The PDK used here is IHP SG13G2 with a modified .lib file: the timing, capacitance and power values were changed, while the .lef, .gds and wire RC files are unchanged. All results below are for the modified .lib, and differ from what the original PDK gives.

--- src/rtl/snake_pkg.sv ---
// Shared constants for the snake game datapath.
// Geometry, reset placement and button direction codes.
package snake_pkg;

  localparam int X_W      = 10;
  localparam int Y_W      = 9;
  localparam int LEN_W    = 5;
  localparam int SEG_SIZE = 10;
  localparam int STEP     = 5;
  localparam int INIT_X   = 100;
  localparam int INIT_Y   = 100;

  typedef enum logic [1:0] {
    DIR_UP    = 2'd0,
    DIR_DOWN  = 2'd1,
    DIR_LEFT  = 2'd2,
    DIR_RIGHT = 2'd3
  } dir_e;

endpackage

--- src/rtl/seg_hit_cmp.sv ---
// Window compare of one body segment against the scanned pixel.
// Strict bounds on both edges; sums at 11 bits so no screen-edge wrap.
module seg_hit_cmp
  import snake_pkg::*;
#(
  parameter int SIZE = snake_pkg::SEG_SIZE
) (
  input  logic [X_W-1:0] x_count,
  input  logic [9:0]     y_count,
  input  logic [X_W-1:0] seg_x,
  input  logic [Y_W-1:0] seg_y,
  input  logic           active,
  output logic           hit
);

  logic [10:0] xc;
  logic [10:0] yc;
  logic [10:0] sx;
  logic [10:0] sy;
  logic        inX;
  logic        inY;

  assign xc = {1'b0, x_count};
  assign yc = {1'b0, y_count};
  assign sx = {1'b0, seg_x};
  assign sy = {2'b00, seg_y};

  assign inX = (xc > sx) && (xc < sx + 11'(SIZE));
  assign inY = (yc > sy) && (yc < sy + 11'(SIZE));
  assign hit = active & inX & inY;

endmodule

--- src/rtl/snake_body_tracker.sv ---
// Head-position history for the snake body, growth on apple-eat,
// per-pixel body hit and sticky self-collision flag.
module snake_body_tracker
  import snake_pkg::*;
#(
  parameter int MAX_SEG  = 16,
  parameter int INIT_LEN = 3,
  parameter int SEG_SIZE = snake_pkg::SEG_SIZE,
  parameter int STEP     = snake_pkg::STEP,
  parameter int INIT_X   = snake_pkg::INIT_X,
  parameter int INIT_Y   = snake_pkg::INIT_Y
) (
  input  logic             VGA_clk,
  input  logic             reset,
  input  logic             tick,
  input  logic [X_W-1:0]   head_x,
  input  logic [Y_W-1:0]   head_y,
  input  logic             grow,
  input  logic [9:0]       x_count,
  input  logic [9:0]       y_count,
  output logic             body_pixel,
  output logic             self_hit,
  output logic [LEN_W-1:0] length,
  output logic             full
);

  logic [X_W-1:0]   seg_x [MAX_SEG];
  logic [Y_W-1:0]   seg_y [MAX_SEG];
  logic             growPending;
  logic             tickD;
  logic             growReq;
  logic [LEN_W-1:0] lenNext;
  logic [MAX_SEG-1:0] active;
  logic [MAX_SEG-1:0] pixHit;
  logic [MAX_SEG-1:0] headHit;

  assign growReq = growPending | grow;

  always_comb begin
    lenNext = length;
    if (growReq && (length < LEN_W'(MAX_SEG)))
      lenNext = length + 1'b1;
  end

  for (genvar i = 0; i < MAX_SEG; i++) begin : g_seg
    assign active[i] = LEN_W'(i) < length;

    seg_hit_cmp #(.SIZE(SEG_SIZE)) u_cmp (
      .x_count (x_count),
      .y_count (y_count),
      .seg_x   (seg_x[i]),
      .seg_y   (seg_y[i]),
      .active  (active[i]),
      .hit     (pixHit[i])
    );

    // seg0 is the pre-move head, so it never counts as a collision
    if (i == 0) begin : g_head
      assign headHit[i] = 1'b0;
    end else begin : g_body
      assign headHit[i] = active[i]
                        && (seg_x[i] == head_x)
                        && (seg_y[i] == head_y);
    end
  end

  always_ff @(posedge VGA_clk) begin
    if (reset) begin
      for (int i = 0; i < MAX_SEG; i++) begin
        seg_x[i] <= X_W'(INIT_X - (i + 1) * STEP);
        seg_y[i] <= Y_W'(INIT_Y);
      end
      length      <= LEN_W'(INIT_LEN);
      full        <= (INIT_LEN == MAX_SEG);
      growPending <= 1'b0;
      tickD       <= 1'b0;
      body_pixel  <= 1'b0;
      self_hit    <= 1'b0;
    end else begin
      tickD      <= tick;
      body_pixel <= |pixHit;
      if (tick) begin
        for (int i = 1; i < MAX_SEG; i++) begin
          seg_x[i] <= seg_x[i-1];
          seg_y[i] <= seg_y[i-1];
        end
        seg_x[0]    <= head_x;
        seg_y[0]    <= head_y;
        length      <= lenNext;
        full        <= (lenNext == LEN_W'(MAX_SEG));
        growPending <= 1'b0;
      end else if (grow) begin
        growPending <= 1'b1;
      end
      if (tickD && (|headHit))
        self_hit <= 1'b1;
    end
  end

endmodule

--- config.mk ---
export PLATFORM = ihp-sg13g2
export DESIGN_NAME = snake_body_tracker
export DESIGN_NICKNAME = d
export VERILOG_FILES = /design/src/rtl/snake_pkg.sv /design/src/rtl/seg_hit_cmp.sv /design/src/rtl/snake_body_tracker.sv
export SDC_FILE = /design/constraint.sdc
export NUM_CORES = 2
export LEC_CHECK = 0
export BUFFER_PORTS_ARGS = -buffer_cell sg13g2_buf_2
export CAP_MARGIN = 0
export CORE_AREA = 18 18 341 344
export CTS_CLUSTER_SIZE = 5
export DETAILED_ROUTE_END_ITERATION = 8
export DIE_AREA = 0 0 359 362
export GPL_TIMING_DRIVEN = 0
export LIB_FILES = /design/modified/sg13g2_stdcell_typ_1p20V_25C.lib
export PLACE_DENSITY_LB_ADDON = 0.15
export SYNTH_ARGS = -nofsm -noshare
export SYNTH_HDL_FRONTEND = slang
export SYNTH_SLANG_ARGS = --single-unit
--- constraint.sdc ---
create_clock -name VGA_clk -period 3.8 [get_ports VGA_clk]
set_input_delay 0.76 -clock VGA_clk [delete_from_list [all_inputs] [get_ports VGA_clk]]
set_output_delay 0.76 -clock VGA_clk [all_outputs]
set_load 0.1 [all_outputs]
--- ihp-sg13g2_excerpts/config.mk ---
# From ihp-sg13g2/config.mk (excerpt)
# The design's config.mk overrides what is set with ?=.
export DONT_USE_CELLS += \
sg13g2_lgcp_1 \
sg13g2_sighold \
sg13g2_slgcp_1 \
sg13g2_dfrbp_2
export CORE_MARGIN ?= 17.5
export PLACE_DENSITY ?= 0.65
export MIN_ROUTING_LAYER    ?= Metal2
export MAX_ROUTING_LAYER    ?= Metal5
--- ihp-sg13g2_excerpts/tech.lef ---
# From ihp-sg13g2/lef/sg13g2_tech.lef (excerpt)
LAYER Metal2
  TYPE ROUTING ;
  DIRECTION VERTICAL ;
  PITCH 0.48 ;
  WIDTH 0.20 ;
END Metal2
LAYER Metal3
  TYPE ROUTING ;
  DIRECTION HORIZONTAL ;
  PITCH 0.42 ;
  WIDTH 0.20 ;
END Metal3
LAYER Metal4
  TYPE ROUTING ;
  DIRECTION VERTICAL ;
  PITCH 0.48 ;
  WIDTH 0.20 ;
END Metal4
LAYER Metal5
  TYPE ROUTING ;
  DIRECTION HORIZONTAL ;
  PITCH 0.42 ;
  WIDTH 0.20 ;
END Metal5
# From ihp-sg13g2/lef/sg13g2_stdcell.lef (excerpt)
SITE CoreSite
  CLASS CORE ;
  SIZE 0.48 BY 3.78 ;
END CoreSite
--- ihp-sg13g2_excerpts/setRC.tcl ---
# From ihp-sg13g2/setRC.tcl (excerpt)
# Resistance in kohm and capacitance in pF, per um of wire. Final timing uses extracted values instead.
set_layer_rc -layer Metal2 -resistance 2.53519E-03 -capacitance 1.69121E-04
set_layer_rc -layer Metal3 -resistance 1.54329E-03 -capacitance 1.82832E-04
set_layer_rc -layer Metal4 -resistance 6.31424E-04 -capacitance 1.66454E-04
set_layer_rc -layer Metal5 -resistance 6.84051E-04 -capacitance 8.57431E-05
set_wire_rc -signal -resistance 2.07259E-03 -capacitance 1.73072E-04
set_wire_rc -clock -resistance 2.48603E-03 -capacitance 1.44812E-04
--- ihp-sg13g2_excerpts/modified/cells.lib ---
/* Modified .lib (not the original IHP SG13G2 values) */
/* Excerpt of the modified library that the flow read. It holds, for a selection of cell families,
   the type with the most instances after synthesis. It also covers part of the worst setup path
   after layout. Some of that path's arcs have their delay table, with only the index points near
   the path's slews and loads. Further tables are examples, with their first few index points only.
   Everything else is left out. */
/* /design/modified/sg13g2_stdcell_typ_1p20V_25C.lib (modified) */
library (sg13g2_stdcell_typ_1p20V_25C) {
  delay_model : table_lookup;
  capacitive_load_unit (1,pf);
  leakage_power_unit : "1pW";
  time_unit : "1ns";
  voltage_unit : "1V";
  nom_voltage : 1.2;
  power_lut_template (POWER_7x7ds1) {
    variable_1 : input_transition_time;
    variable_2 : total_output_net_capacitance;
  }
  lu_table_template (TIMING_DELAY_7x7ds1) {
    variable_1 : input_net_transition;
    variable_2 : total_output_net_capacitance;
  }
  power_lut_template (passive_POWER_7x1ds1) {
    variable_1 : input_transition_time;
  }
  cell (sg13g2_a21oi_1) {
    area : 9.072;
    cell_leakage_power : 111.043;
    pin (Y) {
      direction : "output";
      function : "!((A1*A2)+B1)";
      internal_power () {
        related_pin : "B1";
        rise_power (POWER_7x7ds1) {
          index_1 ("0.0186, 0.0966");
          index_2 ("0.001, 0.0234");
          values ( \
            "0.00262369, 0.00314717", \
            "0.00255414, 0.00285601" \
          );
        }
      }
    }
    pin (A1) {
      direction : "input";
      capacitance : 0.00213988;
    }
    pin (A2) {
      direction : "input";
      capacitance : 0.00216514;
    }
    pin (B1) {
      direction : "input";
      capacitance : 0.00204359;
    }
  }
  cell (sg13g2_a21oi_2) {
    area : 14.5152;
    pin (Y) {
      direction : "output";
      function : "!((A1*A2)+B1)";
      timing () {
        related_pin : "A2";
        timing_sense : negative_unate;
        timing_type : combinational;
        cell_rise (TIMING_DELAY_7x7ds1) {
          index_1 ("0.0186, 0.0966, 0.174");
          index_2 ("0.001, 0.0468");
          values ( \
            "0.0423262, 0.15415", \
            "0.0651953, 0.18165", \
            "0.0784641, 0.204754" \
          );
        }
      }
    }
    pin (A1) {
      direction : "input";
      capacitance : 0.00412726;
    }
    pin (A2) {
      direction : "input";
      capacitance : 0.004317;
    }
    pin (B1) {
      direction : "input";
      capacitance : 0.00400448;
    }
  }
  cell (sg13g2_and2_1) {
    area : 9.072;
    cell_leakage_power : 158.251;
    pin (X) {
      direction : "output";
      function : "(A*B)";
      timing () {
        related_pin : "A";
        timing_sense : positive_unate;
        timing_type : combinational;
        cell_rise (TIMING_DELAY_7x7ds1) {
          index_1 ("0.0186, 0.0966, 0.174");
          index_2 ("0.001, 0.0234");
          values ( \
            "0.0411044, 0.0837508", \
            "0.0610621, 0.104312", \
            "0.0741588, 0.117921" \
          );
        }
      }
    }
    pin (A) {
      direction : "input";
      capacitance : 0.0021866;
    }
    pin (B) {
      direction : "input";
      capacitance : 0.00218106;
    }
  }
  cell (sg13g2_buf_1) {
    area : 7.2576;
    cell_leakage_power : 156.65;
    pin (X) {
      direction : "output";
      function : "A";
    }
    pin (A) {
      direction : "input";
      capacitance : 0.00224076;
    }
  }
  cell (sg13g2_buf_4) {
    area : 14.5152;
    pin (X) {
      direction : "output";
      function : "A";
      timing () {
        related_pin : "A";
        timing_sense : positive_unate;
        timing_type : combinational;
        cell_rise (TIMING_DELAY_7x7ds1) {
          index_1 ("0.3294, 0.6408");
          index_2 ("0.001, 0.0936");
          values ( \
            "0.182296, 0.265234", \
            "0.24539, 0.336745" \
          );
        }
      }
    }
    pin (A) {
      direction : "input";
      capacitance : 0.00366513;
    }
  }
  cell (sg13g2_dfrbpq_1) {
    area : 48.9888;
    cell_leakage_power : 546.252;
    pin (Q) {
      direction : "output";
      function : "IQ";
      timing () {
        related_pin : "CLK";
        timing_sense : non_unate;
        timing_type : rising_edge;
        cell_rise (TIMING_DELAY_7x7ds1) {
          index_1 ("0.0186, 0.0966");
          index_2 ("0.001, 0.0234");
          values ( \
            "0.135991, 0.192754", \
            "0.168678, 0.225941" \
          );
        }
      }
    }
    pin (CLK) {
      direction : "input";
      capacitance : 0.00254811;
      internal_power () {
        rise_power (passive_POWER_7x1ds1) {
          index_1 ("0.0186, 0.0966, 0.174");
          values ( \
            "0.0150236, 0.0144983, 0.0145342" \
          );
        }
      }
    }
    pin (D) {
      direction : "input";
      capacitance : 0.00130605;
    }
    pin (RESET_B) {
      direction : "input";
      capacitance : 0.00467973;
    }
    ff (IQ,IQN) {
      clear : "RESET_B'";
      clocked_on : "CLK";
      next_state : "D";
    }
  }
  cell (sg13g2_inv_1) {
    area : 5.4432;
    cell_leakage_power : 76.8639;
    pin (Y) {
      direction : "output";
      function : "!(A)";
      timing () {
        related_pin : "A";
        timing_sense : negative_unate;
        timing_type : combinational;
        cell_rise (TIMING_DELAY_7x7ds1) {
          index_1 ("0.0186, 0.0966");
          index_2 ("0.001, 0.0234");
          values ( \
            "0.0178913, 0.0738603", \
            "0.0346551, 0.11082" \
          );
        }
      }
    }
    pin (A) {
      direction : "input";
      capacitance : 0.00246601;
    }
  }
  cell (sg13g2_mux2_1) {
    area : 18.144;
    cell_leakage_power : 162.584;
    pin (X) {
      direction : "output";
      function : "(!S*A0)+(S*A1)";
      timing () {
        related_pin : "A0";
        timing_sense : positive_unate;
        timing_type : combinational;
        cell_rise (TIMING_DELAY_7x7ds1) {
          index_1 ("0.0186, 0.0966, 0.174");
          index_2 ("0.001, 0.0234, 0.039");
          values ( \
            "0.0412141, 0.0780547, 0.101211", \
            "0.0597405, 0.0967547, 0.119962", \
            "0.0723476, 0.109828, 0.133109" \
          );
        }
      }
    }
    pin (A0) {
      direction : "input";
      capacitance : 0.00289177;
    }
    pin (A1) {
      direction : "input";
      capacitance : 0.00299999;
    }
    pin (S) {
      direction : "input";
      capacitance : 0.00525232;
    }
  }
  cell (sg13g2_nand2_1) {
    area : 7.2576;
    cell_leakage_power : 93.4324;
    pin (Y) {
      direction : "output";
      function : "!(A*B)";
    }
    pin (A) {
      direction : "input";
      capacitance : 0.00288593;
    }
    pin (B) {
      direction : "input";
      capacitance : 0.00297812;
    }
  }
  cell (sg13g2_nand4_1) {
    area : 10.8864;
    pin (Y) {
      direction : "output";
      function : "!(A*B*C*D)";
      timing () {
        related_pin : "D";
        timing_sense : negative_unate;
        timing_type : combinational;
        cell_fall (TIMING_DELAY_7x7ds1) {
          index_1 ("0.0186, 0.0966");
          index_2 ("0.001, 0.0234");
          values ( \
            "0.0696833, 0.219148", \
            "0.091387, 0.243587" \
          );
        }
      }
    }
    pin (A) {
      direction : "input";
      capacitance : 0.00287103;
    }
    pin (B) {
      direction : "input";
      capacitance : 0.00301034;
    }
    pin (C) {
      direction : "input";
      capacitance : 0.00302907;
    }
    pin (D) {
      direction : "input";
      capacitance : 0.00299934;
    }
  }
  cell (sg13g2_nor2_1) {
    area : 7.2576;
    cell_leakage_power : 95.362;
    pin (Y) {
      direction : "output";
      function : "!(A+B)";
      timing () {
        related_pin : "A";
        timing_sense : negative_unate;
        timing_type : combinational;
        cell_fall (TIMING_DELAY_7x7ds1) {
          index_1 ("0.174, 0.3294");
          index_2 ("0.001, 0.0234");
          values ( \
            "0.0432334, 0.103119", \
            "0.056349, 0.137832" \
          );
        }
      }
    }
    pin (A) {
      direction : "input";
      capacitance : 0.00237173;
    }
    pin (B) {
      direction : "input";
      capacitance : 0.00227687;
    }
  }
  cell (sg13g2_o21ai_1) {
    area : 9.072;
    cell_leakage_power : 89.9144;
    pin (Y) {
      direction : "output";
      function : "!((A1+A2)*B1)";
      timing () {
        related_pin : "A2";
        timing_sense : negative_unate;
        timing_type : combinational;
        cell_rise (TIMING_DELAY_7x7ds1) {
          index_1 ("0.0186, 0.0966");
          index_2 ("0.001, 0.0234, 0.039");
          values ( \
            "0.0473719, 0.175255, 0.262226", \
            "0.0711969, 0.204114, 0.29137" \
          );
        }
      }
      internal_power () {
        related_pin : "B1";
        rise_power (POWER_7x7ds1) {
          index_1 ("0.0186, 0.0966, 0.174");
          index_2 ("0.001, 0.0234, 0.039");
          values ( \
            "0.00315884, 0.00411675, 0.00410253", \
            "0.00287277, 0.00367651, 0.00374919", \
            "0.00314934, 0.00340669, 0.00366102" \
          );
        }
      }
    }
    pin (A1) {
      direction : "input";
      capacitance : 0.00225894;
    }
    pin (A2) {
      direction : "input";
      capacitance : 0.0022382;
    }
    pin (B1) {
      direction : "input";
      capacitance : 0.00215045;
    }
  }
  cell (sg13g2_or2_1) {
    area : 9.072;
    cell_leakage_power : 94.2139;
    pin (X) {
      direction : "output";
      function : "(A+B)";
    }
    pin (A) {
      direction : "input";
      capacitance : 0.00190094;
    }
    pin (B) {
      direction : "input";
      capacitance : 0.00176878;
    }
  }
  cell (sg13g2_or4_1) {
    area : 14.5152;
    pin (X) {
      direction : "output";
      function : "(A+B+C+D)";
      timing () {
        related_pin : "B";
        timing_sense : positive_unate;
        timing_type : combinational;
        cell_fall (TIMING_DELAY_7x7ds1) {
          index_1 ("0.0966, 0.174");
          index_2 ("0.001, 0.0234");
          values ( \
            "0.135103, 0.191712", \
            "0.147977, 0.204982" \
          );
        }
      }
    }
    pin (A) {
      direction : "input";
      capacitance : 0.00199264;
    }
    pin (B) {
      direction : "input";
      capacitance : 0.00192281;
    }
    pin (C) {
      direction : "input";
      capacitance : 0.00189758;
    }
    pin (D) {
      direction : "input";
      capacitance : 0.00183436;
    }
  }
  cell (sg13g2_tiehi) {
    area : 7.2576;
    cell_leakage_power : 62.1307;
    pin (L_HI) {
      direction : "output";
      function : "1";
    }
  }
  cell (sg13g2_xnor2_1) {
    area : 14.5152;
    cell_leakage_power : 169.447;
    pin (Y) {
      direction : "output";
      function : "!(A^B)";
      timing () {
        related_pin : "A";
        timing_sense : non_unate;
        timing_type : combinational;
        cell_rise (TIMING_DELAY_7x7ds1) {
          index_1 ("0.0186, 0.0966, 0.174");
          index_2 ("0.001, 0.0234, 0.039");
          values ( \
            "0.0304618, 0.104392, 0.154754", \
            "0.0458852, 0.122406, 0.172972", \
            "0.0554664, 0.137966, 0.188968" \
          );
        }
      }
    }
    pin (A) {
      direction : "input";
      capacitance : 0.0053407;
    }
    pin (B) {
      direction : "input";
      capacitance : 0.00483389;
    }
  }
}
The following results are with the modified .lib, not the original.
== Use of the excerpt's cells after synthesis ==
{| class="wikitable"
|+ Cells by type
! library cell !! count !! area (um2)
|-
| a21oi_1 || 565 || 5,125.7
|-
| nand2_1 || 517 || 3,752.2
|-
| o21ai_1 || 449 || 4,073.3
|-
| dfrbpq_1 || 314 || 15,382.5
|-
| buf_1 || 307 || 2,228.1
|-
| nor2_1 || 294 || 2,133.7
|-
| xnor2_1 || 212 || 3,077.2
|-
| or2_1 || 163 || 1,478.7
|-
| inv_1 || 142 || 772.9
|-
| buf_4 || 139 || 2,017.6
|-
| nand4_1 || 139 || 1,513.2
|-
| mux2_1 || 71 || 1,288.2
|-
| and2_1 || 54 || 489.9
|-
| or4_1 || 7 || 101.6
|-
| a21oi_2 || 4 || 58.1
|-
| tiehi || 1 || 7.3
|-
| other types (25) || 1,812 || 20,444.1
|-
| total || 5,190 || 63,944.3
|}

== Worst setup path after layout, arc by arc ==
With extracted wires. A load is pins plus wire; the timer also models wire resistance, so a delay can differ from the table's value at that load.

* Path kind: input to register
* Arrival at the input port: 0.7600 ns

{| class="wikitable"
|+ Arc by arc
! library cell !! timing arc !! transitions !! wire delay to the input (ns) !! slew at the input (ns) !! load capacitance (pF) !! cell delay (ns)
|-
| buf_2 || A->X || rise->rise || 0.0000 || 0.0001 || 0.0153 || 0.0675
|-
| buf_8 || A->X || rise->rise || 0.0002 || 0.0400 || 0.0493 || 0.0828
|-
| buf_1 || A->X || rise->rise || 0.0012 || 0.0365 || 0.1096 || 0.3541
|-
| buf_2 || A->X || rise->rise || 0.0014 || 0.4385 || 0.0296 || 0.2153
|-
| buf_1 || A->X || rise->rise || 0.0005 || 0.0785 || 0.0975 || 0.3392
|-
| buf_4 || A->X || rise->rise || 0.0038 || 0.3911 || 0.0247 || 0.2163
|-
| buf_1 || A->X || rise->rise || 0.0002 || 0.0546 || 0.1022 || 0.3406
|-
| buf_2 || A->X || rise->rise || 0.0042 || 0.4099 || 0.0192 || 0.1927
|-
| buf_1 || A->X || rise->rise || 0.0004 || 0.0600 || 0.0759 || 0.2726
|-
| nor2_1 || A->Y || rise->fall || 0.0036 || 0.3063 || 0.0035 || 0.0630
|-
| o21ai_1 || A2->Y || fall->rise || 0.0000 || 0.0443 || 0.0046 || 0.0760
|-
| nand4_1 || D->Y || rise->fall || 0.0000 || 0.0744 || 0.0124 || 0.1618
|-
| or4_1 || B->X || fall->fall || 0.0002 || 0.1407 || 0.0179 || 0.1850
|-
| nand3b_1 || C->Y || fall->rise || 0.0006 || 0.0602 || 0.0075 || 0.0577
|-
| nor4_2 || B->Y || rise->fall || 0.0001 || 0.0512 || 0.0081 || 0.0333
|-
| a21oi_2 || A2->Y || fall->rise || 0.0001 || 0.0282 || 0.0165 || 0.0831
|}

* Arrival: 3.5184 ns
* Data required time: 4.0066 ns
* Setup slack: 0.4882 ns

The following results are with the modified .lib, not the original.
==> impl_metrics.py <==
metrics = {
    "power_and_ir_drop": {
        "p_leak_nw": 2640,
        "p_total_mw": 14.0,
        "p_per_area_nw_per_um2": 191,
        "ir_worst_vdd_v": 0.00827,
    },
    "finish": {
        "nFillCells": 5488,
        "final_nets": 6059,
        "area_delta_synth_final_pct": 14.2,
        "layout-drive-gt1-share_pct": 9.71,
    },
    "timing": {
        "tightest_slew_ns": 0.530,
        "rsz0062_at_grt": "no",
        "period_share_pct": 87.2,
        "setup_viol": 0,
        "clock.fmax_mhz": 302,
        "fin_setup_tns_ns": 0,
        "layout_setup_ws_ns": 0.488,
        "final.min_clock_period_ns": 3.31,
        "skew_ns": 0.0152,
        "slew_viol_final": 0,
        "relSlewSlack_pct": 78.9,
        "hold_viol_final": 0,
        "drv_fanout": 1,
    },
    "clock_tree": {
        "cts_max_path_buffers": 3,
        "postCtsHoldBufs": 0,
        "clkSinkCount": 314,
        "cts_setup_buffers": 0,
        "cts_buffers": 80,
        "htreeDepth": 4,
        "clock_latency_ns": 0.34,
        "cts_root_buffer": "buf_16",
        "cts_tree": "built",
        "post_cts_resized": 0,
        "clk_pin_slew_ns": 0.02,
    },
    "yosys": {
        "synthFlopType": "dfrbpq_1",
        "synth-xor-area-share_pct": 8.17,
        "syn_avg_cell_area_um2": 12.3,
        "yosysMostFrequentCell": "a21oi_1",
        "synth_area_leaders": "dfrbpq_1 (24%), a21oi_1 (8.0%), o21ai_1 (6.4%), nand2b_1 (6.2%), nand2_1 (5.9%)",
        "synth_area_um2": 63900,
        "synth_comb_area_leader": "simple AND/OR/NAND/NOR gates",
        "synth_compound_area_share_pct": 21.3,
        "ys_seq_area_share_pct": 24.1,
        "synth_cells": 5190,
        "synth_common_cells": "a21oi_1 (565), nand2_1 (517), o21ai_1 (449)",
        "synthMuxAreaShare_pct": 2.01,
        "synth_top_area_share_pct": 24.1,
        "ys_ff_latch": 314,
        "yosysWarnings": 1,
        "synth-simple-area-share_pct": 29.9,
        "synth.distinct_cells": 41,
        "synth_top_cell_by_area": "dfrbpq_1",
    },
    "floorplan": {
        "tap_cells": 0,
        "start_util_pct": 61.0,
        "core_um2": 105000,
        "row_count": 86,
        "io_pins": 51,
        "die_w_um": 359,
        "dieArea_um2": 130000,
        "die_h_um": 362,
    },
    "critical_path": {
        "cp.required_ns": 4.01,
        "end_kind": "register",
        "worstPathMaxFanout": 8,
        "worst-endpoint-arrival_ns": 3.52,
        "reg2regPathDepth": 16,
        "start_kind": "input port",
        "crit_end": "body_pixel",
        "crit_start": "x_count[6]",
        "r2r-start": "seg_x[0][61]",
        "r2r-end": "body_pixel",
        "rrSetupSlack_ns": 1.63,
        "crit_type": "input port to register",
    },
    "detailed_routing": {
        "vias": 44400,
        "route.detailed.vias_per_inst": 7.38,
        "dr.pass1.iters": 5,
        "avgRoutedWirePerCell_um": 41.4,
        "ant_nets": 0,
        "drt_wl_total_mm": 249,
        "route.detailed.drc": 0,
        "drtIter0Drc": 5957,
    },
    "global_routing": {
        "grt_pass1_vias": 40300,
        "grt_max_degree": 17,
        "grt_pass1_wl_mm": 341,
        "antenna_found_initial": 1,
        "grt.overflow.total": 0,
        "grt_usage_pct": 24.2,
    },
    "outcome": {
        "violations": "max-fanout violations",
        "status": "complete, but fails checks",
    },
    "placement": {
        "place_hpwl_mm": 203,
        "gp_congestion": 0.680,
        "io_buffers": 12,
        "pre_cts_ws_ns": 0.293,
    },
    "run": {
        "maxCapViolations": 0,
    },
    "worst_hold_path": {
        "min_path_type": "register to register",
    },
}
==> critical path, cell delays in order <==
cell	delay [ns]
buf_2	0.07
buf_8	0.08
buf_1	0.35
buf_2	0.22
buf_1	0.34
buf_4	0.22
buf_1	0.34
buf_2	0.19
buf_1	0.27
nor2_1	0.06
o21ai_1	0.08
nand4_1	0.16
or4_1	0.18
nand3b_1	0.06
nor4_2	0.03
a21oi_2	0.08
==> worst min-delay path by stage <==
stage                 from          end  slack [ns]  cells past startpoint
6_report          self_hit     self_hit        0.22                      2
4_1_cts           self_hit     self_hit        0.23                      2
3_3_place_gp      self_hit     self_hit        0.22                      2
2_1_floorplan  growPending  growPending        0.22                      2
5_1_grt           self_hit     self_hit        0.25                      2
3_5_place_dp      self_hit     self_hit        0.22                      2
==> per-stage QoR <==
| step | instances | hold WS, ns | area, um2 | utilization (%) |
|---|---|---|---|---|
| floorplan | 5503 | 0.220 | 66200 | - |
| global placement | 5515 | 0.218 | 66300 | 63.3 |
| detailed placement | 5934 | 0.220 | 69400 | 66.2 |
| CTS | 6016 | 0.226 | 73100 | 69.7 |
| global route | 6016 | 0.245 | 73100 | 69.7 |
| finish | 6017 | 0.225 | 73100 | 69.7 |
==> sequential cells by signal, indices dropped and copies added, names as in the netlist <==
signal       count
full             1
seg_y          144
self_hit         1
body_pixel       1
seg_x          160
growPending      1
length           5
tickD            1
==> layout make-up <==
class,instances,area (um2),share of cell area [%]
inverters,152,849,1.16
diodes,1,5.44,0.00745
tie cells,314,2280,3.12
flip-flops and latches,314,15400,21.1
repair buffers,431,3150,4.31
clock buffers,82,3680,5.04
multi-input cells,3968,39300,53.8
plain buffers,755,8430,11.5
==> placed cells by master (no fill, tap or decap), drive strengths merged <==
cell type / count
antennanp: 1
buf: 1268
nand3b: 29
and2: 55
xor2: 148
nand2b: 440
or2: 163
o21ai: 449
nand2: 520
and4: 15
nor2b: 143
inv: 152
a21oi: 569
nor2: 299
a21o: 92
nor4: 82
mux2: 71
tiehi: 314
a22oi: 111
and3: 26
nand4: 139
or4: 7
nand3: 139
or3: 14
dfrbpq: 314
a221oi: 138
nor3: 107
xnor2: 212
==> logic make-up after synthesis <==
logic type             count (synthesis)
AO/OA/AOI/OAI                       1359
XOR/XNOR                             360
buffers and inverters                907
flip-flops                           314
multiplexers                          71
other                                  1
AND/OR/NAND/NOR                     2178
==> power breakdown <==
group	switching [mW]	internal (mW)
clock	1.34	4.24
combinational	1.26	1.04
sequential	0.0200	6.07
==> routing by layer <==
layer / track usage [%] / wire (um) / vias up
Metal1: - / - / 19100
Metal2: 49.0 / 84100 / 19800
Metal3: 37.0 / 101000 / 4725
Metal4: 10.3 / 53300 / 777
Metal5: 2.47 / 11000 / -
Power figures use the tool's default switching activity.
